**src/rtl/exotiny_pkg.sv**
```systemverilog
// Shared types and constants for the exotiny QSPI memory controller:
// transfer FSM states, command opcodes and phase lengths in SPI clocks.
package exotiny_pkg;

  typedef enum logic [2:0] {
    IDLE  = 3'd0,
    CMD   = 3'd1,
    ADDR  = 3'd2,
    MODE  = 3'd3,
    DUMMY = 3'd4,
    DATA  = 3'd5,
    DONE  = 3'd6
  } qspi_state_e;

  localparam logic [7:0] QSPI_CMD_READ  = 8'hEB;
  localparam logic [7:0] QSPI_CMD_WRITE = 8'h38;

  localparam logic [3:0] CMD_CLKS       = 4'd8;
  localparam logic [3:0] ADDR_CLKS      = 4'd6;
  localparam logic [3:0] MODE_CLKS      = 4'd2;
  localparam logic [3:0] ROM_DUMMY_CLKS = 4'd4;
  localparam logic [3:0] RAM_DUMMY_CLKS = 4'd6;
  localparam logic [3:0] DATA_CLKS      = 4'd8;

  // The bus word is little-endian on the wire: byte 0 goes out first.
  function automatic logic [31:0] bswap32(input logic [31:0] w);
    return {w[7:0], w[15:8], w[23:16], w[31:24]};
  endfunction

endpackage

```
**src/rtl/qspi_shreg.sv**
```systemverilog
// Nibble shifter with per-phase clock counter. Drives one bit (command) or
// one nibble per SPI clock and assembles incoming nibbles into a word.
module qspi_shreg
  import exotiny_pkg::*;
(
  input  logic        clk_i,
  input  logic        rst_in,
  input  logic        load,
  input  logic [31:0] load_data,
  input  logic [3:0]  load_cnt,
  input  logic        step,
  input  logic        single,
  input  logic        clr,
  input  logic        sample,
  input  logic [3:0]  sd_in,
  output logic [3:0]  sd_out,
  output logic        last,
  output logic [31:0] rx_word
);

  logic [31:0] sh_r;
  logic [31:0] rx_r;
  logic [31:0] cur_s;
  logic [3:0]  cnt_r;
  logic [3:0]  cnt_base_s;
  logic [3:0]  unit_s;
  logic [3:0]  sd_r;

  // A step that coincides with a load drives the first unit of the new phase.
  always_comb begin
    cur_s      = sh_r;
    cnt_base_s = cnt_r;
    unit_s     = 4'h0;
    if (load) begin
      cur_s      = load_data;
      cnt_base_s = load_cnt;
    end else begin
      cur_s      = sh_r;
      cnt_base_s = cnt_r;
    end
    if (single) begin
      unit_s = {3'b000, cur_s[31]};
    end else begin
      unit_s = cur_s[31:28];
    end
  end

  // Shifter, counter, line register and receive register.
  always_ff @(posedge clk_i) begin
    if (!rst_in) begin
      sh_r  <= 32'h0000_0000;
      cnt_r <= 4'd0;
      rx_r  <= 32'h0000_0000;
      sd_r  <= 4'h0;
    end else begin
      if (step) begin
        sh_r  <= single ? {cur_s[30:0], 1'b0} : {cur_s[27:0], 4'h0};
        cnt_r <= cnt_base_s - 4'd1;
      end else if (load) begin
        sh_r  <= load_data;
        cnt_r <= load_cnt;
      end
      if (clr) begin
        sd_r <= 4'h0;
      end else if (step) begin
        sd_r <= unit_s;
      end
      if (sample) begin
        rx_r <= rx_word;
      end
    end
  end

  assign rx_word = {rx_r[27:0], sd_in};
  assign last    = (cnt_r == 4'd0);
  assign sd_out  = sd_r;

endmodule

```
**src/rtl/qspi_mem_ctrl.sv**
```systemverilog
// QSPI controller for one ROM (read-only flash) and one RAM device. Each SPI
// clock is two clk_i cycles; cycle 1 of a transfer is a CS setup cycle.
module qspi_mem_ctrl
  import exotiny_pkg::*;
(
  input  logic        clk_i,
  input  logic        rst_in,
  input  logic        req_i,
  input  logic        we_i,
  input  logic        ram_i,
  input  logic [23:0] addr_i,
  input  logic [31:0] wdata_i,
  output logic [31:0] rdata_o,
  output logic        ack_o,
  output logic        mem_cs_rom_on,
  output logic        mem_cs_ram_on,
  output logic        mem_sck_o,
  output logic [3:0]  mem_sd_o,
  output logic [3:0]  mem_sd_oen_o,
  input  logic [3:0]  mem_sd_i
);

  qspi_state_e state_r, state_s;
  // phase_r=1: the current cycle is a high phase (or the setup cycle), so the
  // next edge opens a low phase.
  logic        phase_r, phase_s;
  logic        we_r, ram_r;
  logic [23:0] addr_r;
  logic [31:0] wdata_r;
  logic        cs_rom_r, cs_rom_s, cs_ram_r, cs_ram_s;
  logic        sck_r, sck_s, ack_r, ack_s;
  logic [3:0]  oen_r, oen_s;
  logic [31:0] rdata_r, rdata_s;
  logic        latch_s, load_s, step_s, single_s, clr_s, sample_s, last_s;
  logic [31:0] load_data_s, rx_word_s;
  logic [3:0]  load_cnt_s;

  qspi_shreg u_shreg (
    .clk_i     (clk_i),
    .rst_in    (rst_in),
    .load      (load_s),
    .load_data (load_data_s),
    .load_cnt  (load_cnt_s),
    .step      (step_s),
    .single    (single_s),
    .clr       (clr_s),
    .sample    (sample_s),
    .sd_in     (mem_sd_i),
    .sd_out    (mem_sd_o),
    .last      (last_s),
    .rx_word   (rx_word_s)
  );

  // Next-state, phase sequencing and next values of the registered outputs.
  always_comb begin
    state_s     = state_r;
    phase_s     = phase_r;
    cs_rom_s    = cs_rom_r;
    cs_ram_s    = cs_ram_r;
    sck_s       = sck_r;
    oen_s       = oen_r;
    ack_s       = 1'b0;
    rdata_s     = rdata_r;
    latch_s     = 1'b0;
    load_s      = 1'b0;
    load_data_s = 32'h0000_0000;
    load_cnt_s  = 4'd0;
    step_s      = 1'b0;
    single_s    = 1'b0;
    clr_s       = 1'b0;
    sample_s    = 1'b0;
    case (state_r)
      IDLE: begin
        if (req_i) begin
          latch_s = 1'b1;
          if (we_i && !ram_i) begin
            state_s = DONE;
            ack_s   = 1'b1;
          end else begin
            state_s     = CMD;
            phase_s     = 1'b1;
            cs_rom_s    = ram_i;
            cs_ram_s    = !ram_i;
            load_s      = 1'b1;
            load_data_s = {(we_i ? QSPI_CMD_WRITE : QSPI_CMD_READ), 24'h00_0000};
            load_cnt_s  = CMD_CLKS;
          end
        end else begin
          state_s = IDLE;
        end
      end
      CMD, ADDR, MODE, DUMMY, DATA: begin
        if (!phase_r) begin
          sck_s   = 1'b1;
          phase_s = 1'b1;
        end else begin
          sck_s    = 1'b0;
          phase_s  = 1'b0;
          sample_s = (state_r == DATA) && !we_r;
          step_s   = 1'b1;
          if (!last_s) begin
            single_s = (state_r == CMD);
            if (state_r == CMD) begin
              oen_s = 4'b0001;
            end else begin
              oen_s = oen_r;
            end
          end else begin
            load_s = 1'b1;
            case (state_r)
              CMD: begin
                state_s     = ADDR;
                load_data_s = {addr_r, 8'h00};
                load_cnt_s  = ADDR_CLKS;
                oen_s       = 4'hF;
              end
              ADDR: begin
                if (we_r) begin
                  state_s     = DATA;
                  load_data_s = bswap32(wdata_r);
                  load_cnt_s  = DATA_CLKS;
                  oen_s       = 4'hF;
                end else if (!ram_r) begin
                  state_s    = MODE;
                  load_cnt_s = MODE_CLKS;
                  oen_s      = 4'hF;
                end else begin
                  state_s    = DUMMY;
                  load_cnt_s = RAM_DUMMY_CLKS;
                  oen_s      = 4'h0;
                end
              end
              MODE: begin
                state_s    = DUMMY;
                load_cnt_s = ROM_DUMMY_CLKS;
                oen_s      = 4'h0;
              end
              DUMMY: begin
                state_s    = DATA;
                load_cnt_s = DATA_CLKS;
                oen_s      = 4'h0;
              end
              default: begin
                // Last data nibble sampled on this edge: close the transfer.
                state_s  = DONE;
                load_s   = 1'b0;
                step_s   = 1'b0;
                clr_s    = 1'b1;
                cs_rom_s = 1'b1;
                cs_ram_s = 1'b1;
                oen_s    = 4'h0;
                ack_s    = 1'b1;
                if (!we_r) begin
                  rdata_s = bswap32(rx_word_s);
                end else begin
                  rdata_s = rdata_r;
                end
              end
            endcase
          end
        end
      end
      DONE: begin
        state_s = IDLE;
      end
      default: begin
        state_s = IDLE;
      end
    endcase
  end

  // State register and registered pin/bus outputs.
  always_ff @(posedge clk_i) begin
    if (!rst_in) begin
      state_r  <= IDLE;
      phase_r  <= 1'b0;
      cs_rom_r <= 1'b1;
      cs_ram_r <= 1'b1;
      sck_r    <= 1'b0;
      oen_r    <= 4'h0;
      ack_r    <= 1'b0;
      rdata_r  <= 32'h0000_0000;
    end else begin
      state_r  <= state_s;
      phase_r  <= phase_s;
      cs_rom_r <= cs_rom_s;
      cs_ram_r <= cs_ram_s;
      sck_r    <= sck_s;
      oen_r    <= oen_s;
      ack_r    <= ack_s;
      rdata_r  <= rdata_s;
    end
  end

  // Request fields captured at acceptance; later input changes are ignored.
  always_ff @(posedge clk_i) begin
    if (!rst_in) begin
      we_r    <= 1'b0;
      ram_r   <= 1'b0;
      addr_r  <= 24'h00_0000;
      wdata_r <= 32'h0000_0000;
    end else if (latch_s) begin
      we_r    <= we_i;
      ram_r   <= ram_i;
      addr_r  <= addr_i;
      wdata_r <= wdata_i;
    end
  end

  assign mem_cs_rom_on = cs_rom_r;
  assign mem_cs_ram_on = cs_ram_r;
  assign mem_sck_o     = sck_r;
  assign mem_sd_oen_o  = oen_r;
  assign ack_o         = ack_r;
  assign rdata_o       = rdata_r;

endmodule
```
**config.mk**
```make
export PLATFORM = asap7
export DESIGN_NAME = qspi_mem_ctrl
export DESIGN_NICKNAME = d
export VERILOG_FILES = /design/src/rtl/exotiny_pkg.sv /design/src/rtl/qspi_shreg.sv /design/src/rtl/qspi_mem_ctrl.sv
export SDC_FILE = /design/constraint.sdc
export NUM_CORES = 1
export LEC_CHECK = 0
export BUFFER_PORTS_ARGS = -buffer_cell BUFx2_ASAP7_75t_R
export CELL_PAD_IN_SITES_DETAIL_PLACEMENT = 0
export CELL_PAD_IN_SITES_GLOBAL_PLACEMENT = 2
export CORE_UTILIZATION = 39
export CORNER = BC
export DETAILED_ROUTE_END_ITERATION = 8
export GPL_TIMING_DRIVEN = 0
export PLACE_DENSITY = 0.84
export SYNTH_ARGS = -nofsm -noshare
export SYNTH_HDL_FRONTEND = slang
export SYNTH_SLANG_ARGS = --single-unit
```
**constraint.sdc**
```tcl
# times in ps, capacitances in fF
create_clock -name clk_i -period 305 [get_ports clk_i]
set_clock_uncertainty 10 [all_clocks]
set_input_delay 30.5 -clock clk_i [delete_from_list [all_inputs] [get_ports clk_i]]
set_output_delay 30.5 -clock clk_i [all_outputs]
set_load 2 [all_outputs]
```
==> results of run 1 <==
==> where the power goes <==
group | internal, mW | total (mW) | switching (mW)
Clock | 0.419 | 0.820 | 0.401
Sequential | 1.20 | 1.29 | 0.0871
Combinational | 0.870 | 1.74 | 0.870
==> sequential cells by signal, indices dropped and copies added (netlist names) <==
name	flops
phase_r	1
addr_r	24
mem_sd_oen_o	2
ram_r	1
mem_cs_rom_on	1
u_shreg.sh_r	32
state_r	3
ack_o	1
mem_cs_ram_on	1
rdata_o	32
we_r	1
u_shreg.sd_out	4
u_shreg.cnt_r	4
wdata_r	32
mem_sck_o	1
u_shreg.rx_r	28
==> cells in the final DEF, fill, tap and decap left out, types with 7 or more instances in the layout <==
| master | n |
|---|---|
| NAND2x1 | 66 |
| AO32x1 | 9 |
| OA21x2 | 36 |
| BUFx3 | 7 |
| OA211x2 | 127 |
| INVx1 | 130 |
| OAI22x1 | 18 |
| BUFx10 | 16 |
| BUFx2 | 356 |
| AND2x2 | 34 |
| NOR2x1 | 24 |
| AND3x1 | 12 |
| DFFHQNx1 | 168 |
| AND4x1 | 10 |
| OR2x2 | 37 |
| AO22x1 | 12 |
| AO21x1 | 42 |
==> area by class of cell <==
| type | count | area, um^2 |
|---|---|---|
| Multi-Input combinational cell | 502 | 55.0 |
| Clock buffer | 19 | 4.04 |
| Tap cell | 126 | 3.67 |
| Timing Repair Buffer | 293 | 21.4 |
| Fill cell | 1540 | 144 |
| Inverter | 130 | 5.69 |
| Buffer | 77 | 6.17 |
| Clock inverter | 13 | 2.87 |
| Sequential cell | 168 | 49.0 |
==> logic make-up after synthesis <==
family,Yosys count,share of synthesized area
AOI/OAI and AO/OA,298,0.314
xor gates and xnor gates,4,0.00554
buffers and inverters,207,0.102
DFF,168,0.423
and+or+nand+nor,200,0.155
==> worst min-delay path: stages <==
cell,delay [ps]
BUFx2,10
BUFx2,13
AND3x1,15
OA21x2,18
==> stage by stage <==
step | instances | cell area (um^2) | util | hold slack [ps] | setup slack (ps)
after floorplan | 877 | 116 | - | 29.4 | 68.1
after global placement | 1111 | 127 | 0.436 | 35.1 | 40.6
after detailed placement | 1111 | 127 | 0.436 | 35.8 | 39.9
after CTS | 1325 | 148 | 0.505 | 0.103 | 38.5
after global routing | 1328 | 148 | 0.506 | -0.152 | 30.9
final | 1328 | 148 | 0.506 | 2.14 | 32.7
==> worst max-delay path by stage <==
stage / slack (ps) / endpoint / start / cells after the start
after floorplan: 68 / u_shreg.sh_r[31] / phase_r / 8
after global placement: 41 / u_shreg.sh_r[23] / phase_r / 8
after detailed placement: 40 / u_shreg.sh_r[26] / phase_r / 8
after CTS: 39 / u_shreg.sh_r[23] / phase_r / 8
after global routing: 31 / u_shreg.sh_r[8] / phase_r / 8
final: 33 / u_shreg.sh_r[8] / phase_r / 8
==> repair_timing <==
item / 4_1_cts / 5_1_grt
endpoints found under the hold margin: 71 / 4
hold buffers: 182 / 3
resized for setup: 0 / 0
==> per-layer routing <==
| layer | GRT usage | vias to the layer above | part of all wire |
|---|---|---|---|
| M4 | 0.0215 | 75 | 0.072 |
| M1 | - | 3669 | - |
| M2 | 0.222 | 4762 | 0.43 |
| M6 | 0 | 0 | 0 |
| M3 | 0.185 | 372 | 0.48 |
| M5 | 0.0207 | 0 | 0.024 |
| M7 | 0 | - | 0 |
==> results.toml, run 1 <==
[synthesis]
synthCells = 877
synth_top_area_cell = "DFFHQNx1"
syn_avg_cell_area_um2 = 0.132
synth_fp_nets = 942
yosysSeqAreaShare = 0.423
synth_top_area_frac = 0.423
yosysMostFrequentCell = "DFFHQNx1"
synth_area_leaders = "DFFHQNx1 42%, OA211x2 13%, NAND2x1 5.0%, INVx1 4.9%, BUFx2 4.0%"
yosys.cell_types.count = 39
ys_ff_latch = 168
ys_top_cells_by_count = "168 x DFFHQNx1, 130 x INVx1, 127 x OA211x2"
async_flop_share = 0
yosys_warnings = 1
synth_ff_type = "DFFHQNx1"
synthesis.area_um2 = 116

[floorplanning]
io_pins = 109
dieArea_um2 = 370
start_util = 0.397
fp.dieW_um = 19.2
die_y_um = 19.2
core_um2 = 292
row_count = 63

[pwr]
peakVddDrop_v = 0.00754
p_leak_nw = 95.8
powerDensity_nw_per_um2 = 26000
power.total_mw = 3.85

[place]
place_congestion = 0.559
portBuffers = 108
place_hpwl_um = 2000

[global_route]
grt_start_max_net_pins = 19
overflow = 0
grt_pass1_wl_um = 4320
grt_pass1_vias = 8496
grt_usage = 0.0921

[setup_path]
ff2ff_setup_slack_ps = 33
path_cells = "INVx1 > AND2x2 > BUFx3 > NAND2x1 > BUFx2 > OAI22x1 > AO222x2 > AND2x4"
r2r-start = "phase_r"
worstSetupPathType = "reg2reg"
reg2reg_depth = 8
cp-start-kind = "register"
crit_buf_inv = 3
critical_path.max_fanout = 10
cp_slowest_cell = "DFFHQNx1"
r2r_end = "u_shreg.sh_r[8]"
end_kind = "register"
cp.required_ps = 353
arrival_ps = 320
critPathMaxStageDelay_ps = 53
crit_family = "buffers and inverters"

[timing]
setup_viol = 0
final.min_clock_period_ps = 272
period_share = 0.893
worst_pin_slew_ps = 59.7
maxSlewViolCount = 0
rsz0062_at_grt = "false"
hold_viol_final = 0
setup_tns_ps = 0
slew_headroom = 0.813
fmax_mhz = 3670

[drt]
vias = 8878
wl_m2_um = 1180
wl_m3_um = 1320
drc = 0
m4_length_um = 199
wl_um = 2760
first_pass_iters = 4
viasPerCell = 6.69
drtIter0Drc = 204
ant_nets = 0
avgRoutedWirePerCell_um = 2.08

[min_path]
hold_class = "in2reg"
whs_path_depth = 4
holdPathEnd = "ack_o"
holdCritStartpoint = "we_i"

[clock_tree]
root_buffer = "BUFx4"
clock_latency_ps = 65
cts_buffers = 17
clock_path_buffers = 2
clk_pin_slew_ps = 14
cts_setup_buffers = 0
cts_max_level = 4
numClockSinks = 168
cts_tree = "done"

[finish]
antennaDiodeCount = 0
fin_nets = 1254
area_growth_pct = 27.6
drive_gt1_frac = 0.560

[outcome]
status = "finished, final reports clean"

[job]
cap_violations = 0
Note: power is estimated with default switching activity, not from simulation.
==> inputs of run 2 (changes only) <==
--- a/config.mk
+++ b/config.mk
@@ -5,6 +5,7 @@
 export SDC_FILE = /design/constraint.sdc
 export NUM_CORES = 1
 export LEC_CHECK = 0
+export ABC_AREA = 1
 export BUFFER_PORTS_ARGS = -buffer_cell BUFx2_ASAP7_75t_R
 export CELL_PAD_IN_SITES_DETAIL_PLACEMENT = 0
 export CELL_PAD_IN_SITES_GLOBAL_PLACEMENT = 2
==> results.toml, run 2 <==
[drt]
drtIter0Drc = 135
first_pass_iters = 4
viasPerCell = 6.37
vias = 9118
ant_nets = 0
avgRoutedWirePerCell_um = 1.88
wl_um = 2690
drc = 0

[finish]
final_area_um2 = 155
fin_nets = 1355
fin_cells = 1431
area_growth_pct = 24.9
drive_gt1_frac = 0.420
layout_commonest_cell = "BUFx2"
final_cell_mix = "335 x BUFx2, 168 x DFFHQNx1, 149 x INVx1, 136 x NAND2x1, 128 x AOI21x1"
antennaDiodeCount = 0

[clock_tree]
clock_latency_ps = 65
numClockSinks = 168
clk_pin_slew_ps = 13
root_buffer = "BUFx4"
cts_max_level = 4
cts_setup_buffers = 0
cts-resized-gates = 0
cts_tree = "done"
cts_buffers = 17
clock_path_buffers = 2

[place]
place_hpwl_um = 2040
pre_cts_ws_ps = 37.2
portBuffers = 108
place_area_um2 = 136
place_congestion = 0.535
placed_cells = 1217

[outcome]
status = "finished, final reports clean"

[global_route]
overflow = 0
grt_start_max_net_pins = 17
grt_pass1_vias = 8618
grt_pass1_wl_um = 4260
grt_usage = 0.0853

[synthesis]
synth_fp_nets = 1044
syn_avg_cell_area_um2 = 0.127
ys_ff_latch = 168
yosysSeqAreaShare = 0.394
synth_top_area_frac = 0.394
yosysMostFrequentCell = "DFFHQNx1"
synth_ff_type = "DFFHQNx1"
synth_top_area_cell = "DFFHQNx1"
yosys.cell_types.count = 32
ys_top_cells_by_count = "168 x DFFHQNx1, 149 x INVx1, 136 x NAND2x1"
synthesis.area_um2 = 124
yosys_warnings = 1
async_flop_share = 0
synthCells = 979
synth_area_leaders = "DFFHQNx1 39%, AOI21x1 12%, NAND2x1 9.6%, OA21x2 5.8%, OA211x2 5.2%"

[pwr]
peakVddDrop_v = 0.00791
powerDensity_nw_per_um2 = 25100
power.total_mw = 3.90
p_leak_nw = 97.3

[floorplanning]
start_util = 0.398
core_um2 = 313
die_y_um = 19.9
dieArea_um2 = 395
fp.dieW_um = 19.9
row_count = 65
io_pins = 109

[timing]
worst_pin_slew_ps = 102
fin_ws_ps = 34.5
rsz0062_at_grt = "false"
setup_tns_ps = 0
period_share = 0.887
fmax_mhz = 3700
maxSlewViolCount = 0
slew_headroom = 0.680
hold_viol_final = 0
setup_viol = 0
final.min_clock_period_ps = 271

[setup_path]
end_kind = "register"
cp.required_ps = 345
critPathLaunch = "state_r[2]"
worstSetupPathType = "reg2reg"
cp-start-kind = "register"
r2r-start = "state_r[2]"
reg2reg_depth = 8
arrival_ps = 311
critical_path.max_fanout = 10

[min_path]
holdCritStartpoint = "wdata_i[18]"
hold_class = "in2reg"
whs_path_depth = 4

[job]
cap_violations = 0
## run 2: kinds of logic after synthesis
logic type / count (synthesis) / share of synthesized area
flip-flops: 168 / 0.394
buffers and inverters: 214 / 0.0985
XOR/XNOR: 2 / 0.00258
AO/OA/AOI/OAI: 363 / 0.322
AND/OR/NAND/NOR: 232 / 0.184
## run 2: repair_timing
item | 4_1_cts | 5_1_grt
endpoints found under the hold margin | 71 | 8
setup endpoints to repair | 0 | 0
hold buffers | 176 | 8
## run 2: worst max-delay path, cell delays in order (launching register included)
cell and delay [ps]:
DFFHQNx1 52, NAND2x2 23, AOI211x1 26, AOI21x1 63
BUFx12f 30, NAND2x2 11, AOI21x1 11, NOR2x1 12
AOI21x1 9
## run 2: metrics by stage
step	util	hold slack (ps)
floorplan	-	22.8
global placement	0.435	25.9
detailed placement	0.435	26.3
CTS	0.495	0.0409
global route	0.497	0.575
finish	0.497	3.18
## run 2: where the power goes
group / total, mW / internal [mW] / switching [mW] / leakage, nW
combinational: 1.81 / 0.739 / 1.07 / 64.8
clock: 0.798 / 0.443 / 0.355 / 5.11
sequential: 1.29 / 1.18 / 0.108 / 27.4
## run 2: cell type report
type,instances,area (um^2)
clock inverters,9,1.37
well taps,130,3.79
multi-input cells,597,63.2
plain buffers,61,5.48
flip-flops and latches,168,49.0
clock buffers,21,4.51
repair buffers,292,21.3
fillers,1702,157
inverters,153,6.78
## run 2: worst paths after layout
kind                           end  slack [ps]
hold reg to reg         rdata_o[6]          26
setup reg to reg  u_shreg.sh_r[10]          34
setup / recovery  u_shreg.sh_r[10]          34
hold / removal         wdata_r[18]           3
## run 2: layer usage
| layer | GRT usage | routed length (um) | part of all wire |
|---|---|---|---|
| M2 | 0.200 | 1160 | 0.43 |
| M3 | 0.173 | 1300 | 0.48 |
| M4 | 0.0241 | 180 | 0.067 |
| M5 | 0.0163 | 50 | 0.019 |
| M6 | 0 | 0 | 0 |
| M7 | 0 | 0 | 0 |
==> inputs of run 3 (changes only) <==
--- a/config.mk
+++ b/config.mk
@@ -13,7 +13,7 @@
 export CORNER = BC
 export DETAILED_ROUTE_END_ITERATION = 8
 export GPL_TIMING_DRIVEN = 0
-export PLACE_DENSITY = 0.84
+export PLACE_DENSITY_LB_ADDON = 0.1
 export SYNTH_ARGS = -nofsm -noshare
 export SYNTH_HDL_FRONTEND = slang
 export SYNTH_SLANG_ARGS = --single-unit
==> results.toml, run 3 (same netlist as run 2, synthesis figures left out) <==
[finish]
fin_cells = 1432
area_growth_pct = 25.0
n_fill_cell = 1751
multi_input_area_um2 = 63.2
fin_nets = 1354
antennaDiodeCount = 0
final_cell_mix = "335 x BUFx2, 168 x DFFHQNx1, 149 x INVx1, 136 x NAND2x1, 128 x AOI21x1"
drive_gt1_frac = 0.420
seqCellArea_um2 = 49.0
layout_commonest_cell = "BUFx2"

[global_route]
overflow = 0
m3_usage = 0.183
grt_use_m2 = 0.217
grtUsagem4 = 0.0252
grt_pass1_wl_um = 4460
grt_pass1_vias = 8769
grt.busiest_layer = "M2"
grt_usage = 0.0910
grt_start_max_net_pins = 17

[pwr]
powerDensity_nw_per_um2 = 25500
power.total_mw = 3.96
p_sw_frac = 0.391
p_leak_nw = 97.7
pwr-share-seq = 0.325
power.share.clock = 0.213
p_sw_mw = 1.55
power_frac_comb = 0.462
internal_power_mw = 2.41
peakVddDrop_v = 0.00700

[drt]
avgRoutedWirePerCell_um = 1.98
drtIter0Drc = 129
ant_nets = 0
viasPerCell = 6.34
wl_um = 2830
vias = 9080
drc = 0
first_pass_iters = 4

[clock_tree]
cts_buffers = 17
clock_path_buffers = 2
clk_pin_slew_ps = 14
cts-resized-gates = 0
cts_max_level = 4
root_buffer = "BUFx4"
clock_latency_ps = 65
numClockSinks = 168
cts_tree = "done"
cts_setup_buffers = 0

[timing]
setup_viol = 0
slew_headroom = 0.690
maxSlewViolCount = 0
hold_viol_final = 0
period_share = 0.888
fmax_mhz = 3690
setup_tns_ps = 0
worst_pin_slew_ps = 99.2
final.min_clock_period_ps = 271
rsz0062_at_grt = "false"

[floorplanning]
row_count = 65
core_um2 = 313
dieArea_um2 = 395
die_y_um = 19.9
start_util = 0.398
fp.dieW_um = 19.9
io_pins = 109

[place]
placed_cells = 1217
place_hpwl_um = 2140
place_congestion = 0.550
portBuffers = 108

[outcome]
status = "finished, final reports clean"

[min_path]
hold_class = "in2reg"

[setup_path]
worstSetupPathType = "reg2reg"
critical_path.max_fanout = 10
end_kind = "register"
arrival_ps = 314
cp-start-kind = "register"
cp.required_ps = 348

[job]
cap_violations = 0
[run 3: cell types whose count changed in the layout (fill, tap and decap cells not counted)]
cell / delta
BUFx24: +1
CKINVDCx6p67: -1
BUFx4f: +2
INVx5: +1
INVx3: -1
BUFx12: -1
[run 3: stage by stage]
step / worst slack, ps / instance area (um^2) / hold slack, ps / utilization
finish: 34.1 / 156 / 2.91 / 0.497
global route: 18.8 / 156 / 0.265 / 0.497
CTS: 33.2 / 156 / 0.620 / 0.497
detailed placement: 36.0 / 136 / 26.4 / 0.435
global placement: 34.0 / 136 / 26.3 / 0.435
floorplan: 68.5 / 124 / 22.8 / -
[run 3: area by class of cell]
type,instances,share of cell area
repair buffers,291,0.136
clock buffers,24,0.0322
inverters,153,0.0436
well taps,130,0.0244
clock inverters,8,0.00675
plain buffers,61,0.0352
multi-input cells,597,0.406
flip-flops and latches,168,0.315
[run 3: what timing repair did]
item / in CTS / in global routing
hold buffers: 183 / 0
hold endpoints to repair: 71 / 0
endpoints found under the setup margin: 0 / 0
[run 3: power groups by stage]
stage	clock [mW]	sequential (mW)	combinational [mW]
final	0.842	1.29	1.83
after CTS	0.849	1.29	1.85
after global placement	0	1.32	1.71
after floorplan	0	1.31	1.44
after global routing	0.874	1.30	1.93
after detailed placement	0	1.32	1.71
[run 3: path summary, 6_finish.rpt]
path	start	endpoint	slack, ps	cells past startpoint
hold / removal	mem_sd_i[0]	u_shreg.rx_r[0]	3	4
setup / recovery	state_r[2]	rdata_o[24]	34	10
hold reg to reg	rdata_o[25]	rdata_o[25]	26	1
setup reg to reg	state_r[2]	rdata_o[24]	34	10
[run 3: per-layer routing]
layer	routed length [um]	vias to the layer above
M3	1380	275
M7	0	-
M5	54	0
M4	152	54
M6	0	0
M2	1240	4943
M1	-	3808
[run 3: worst max-delay path, stage by stage, from the launching register on]
cell,delay (ps)
DFFHQNx1,53
INVx1,17
NAND2x1,23
AOI21x1,27
INVx2,13
NOR2x1,18
NAND2x2,24
BUFx3,29
OAI21x1,9
BUFx2,16
AOI21x1,8
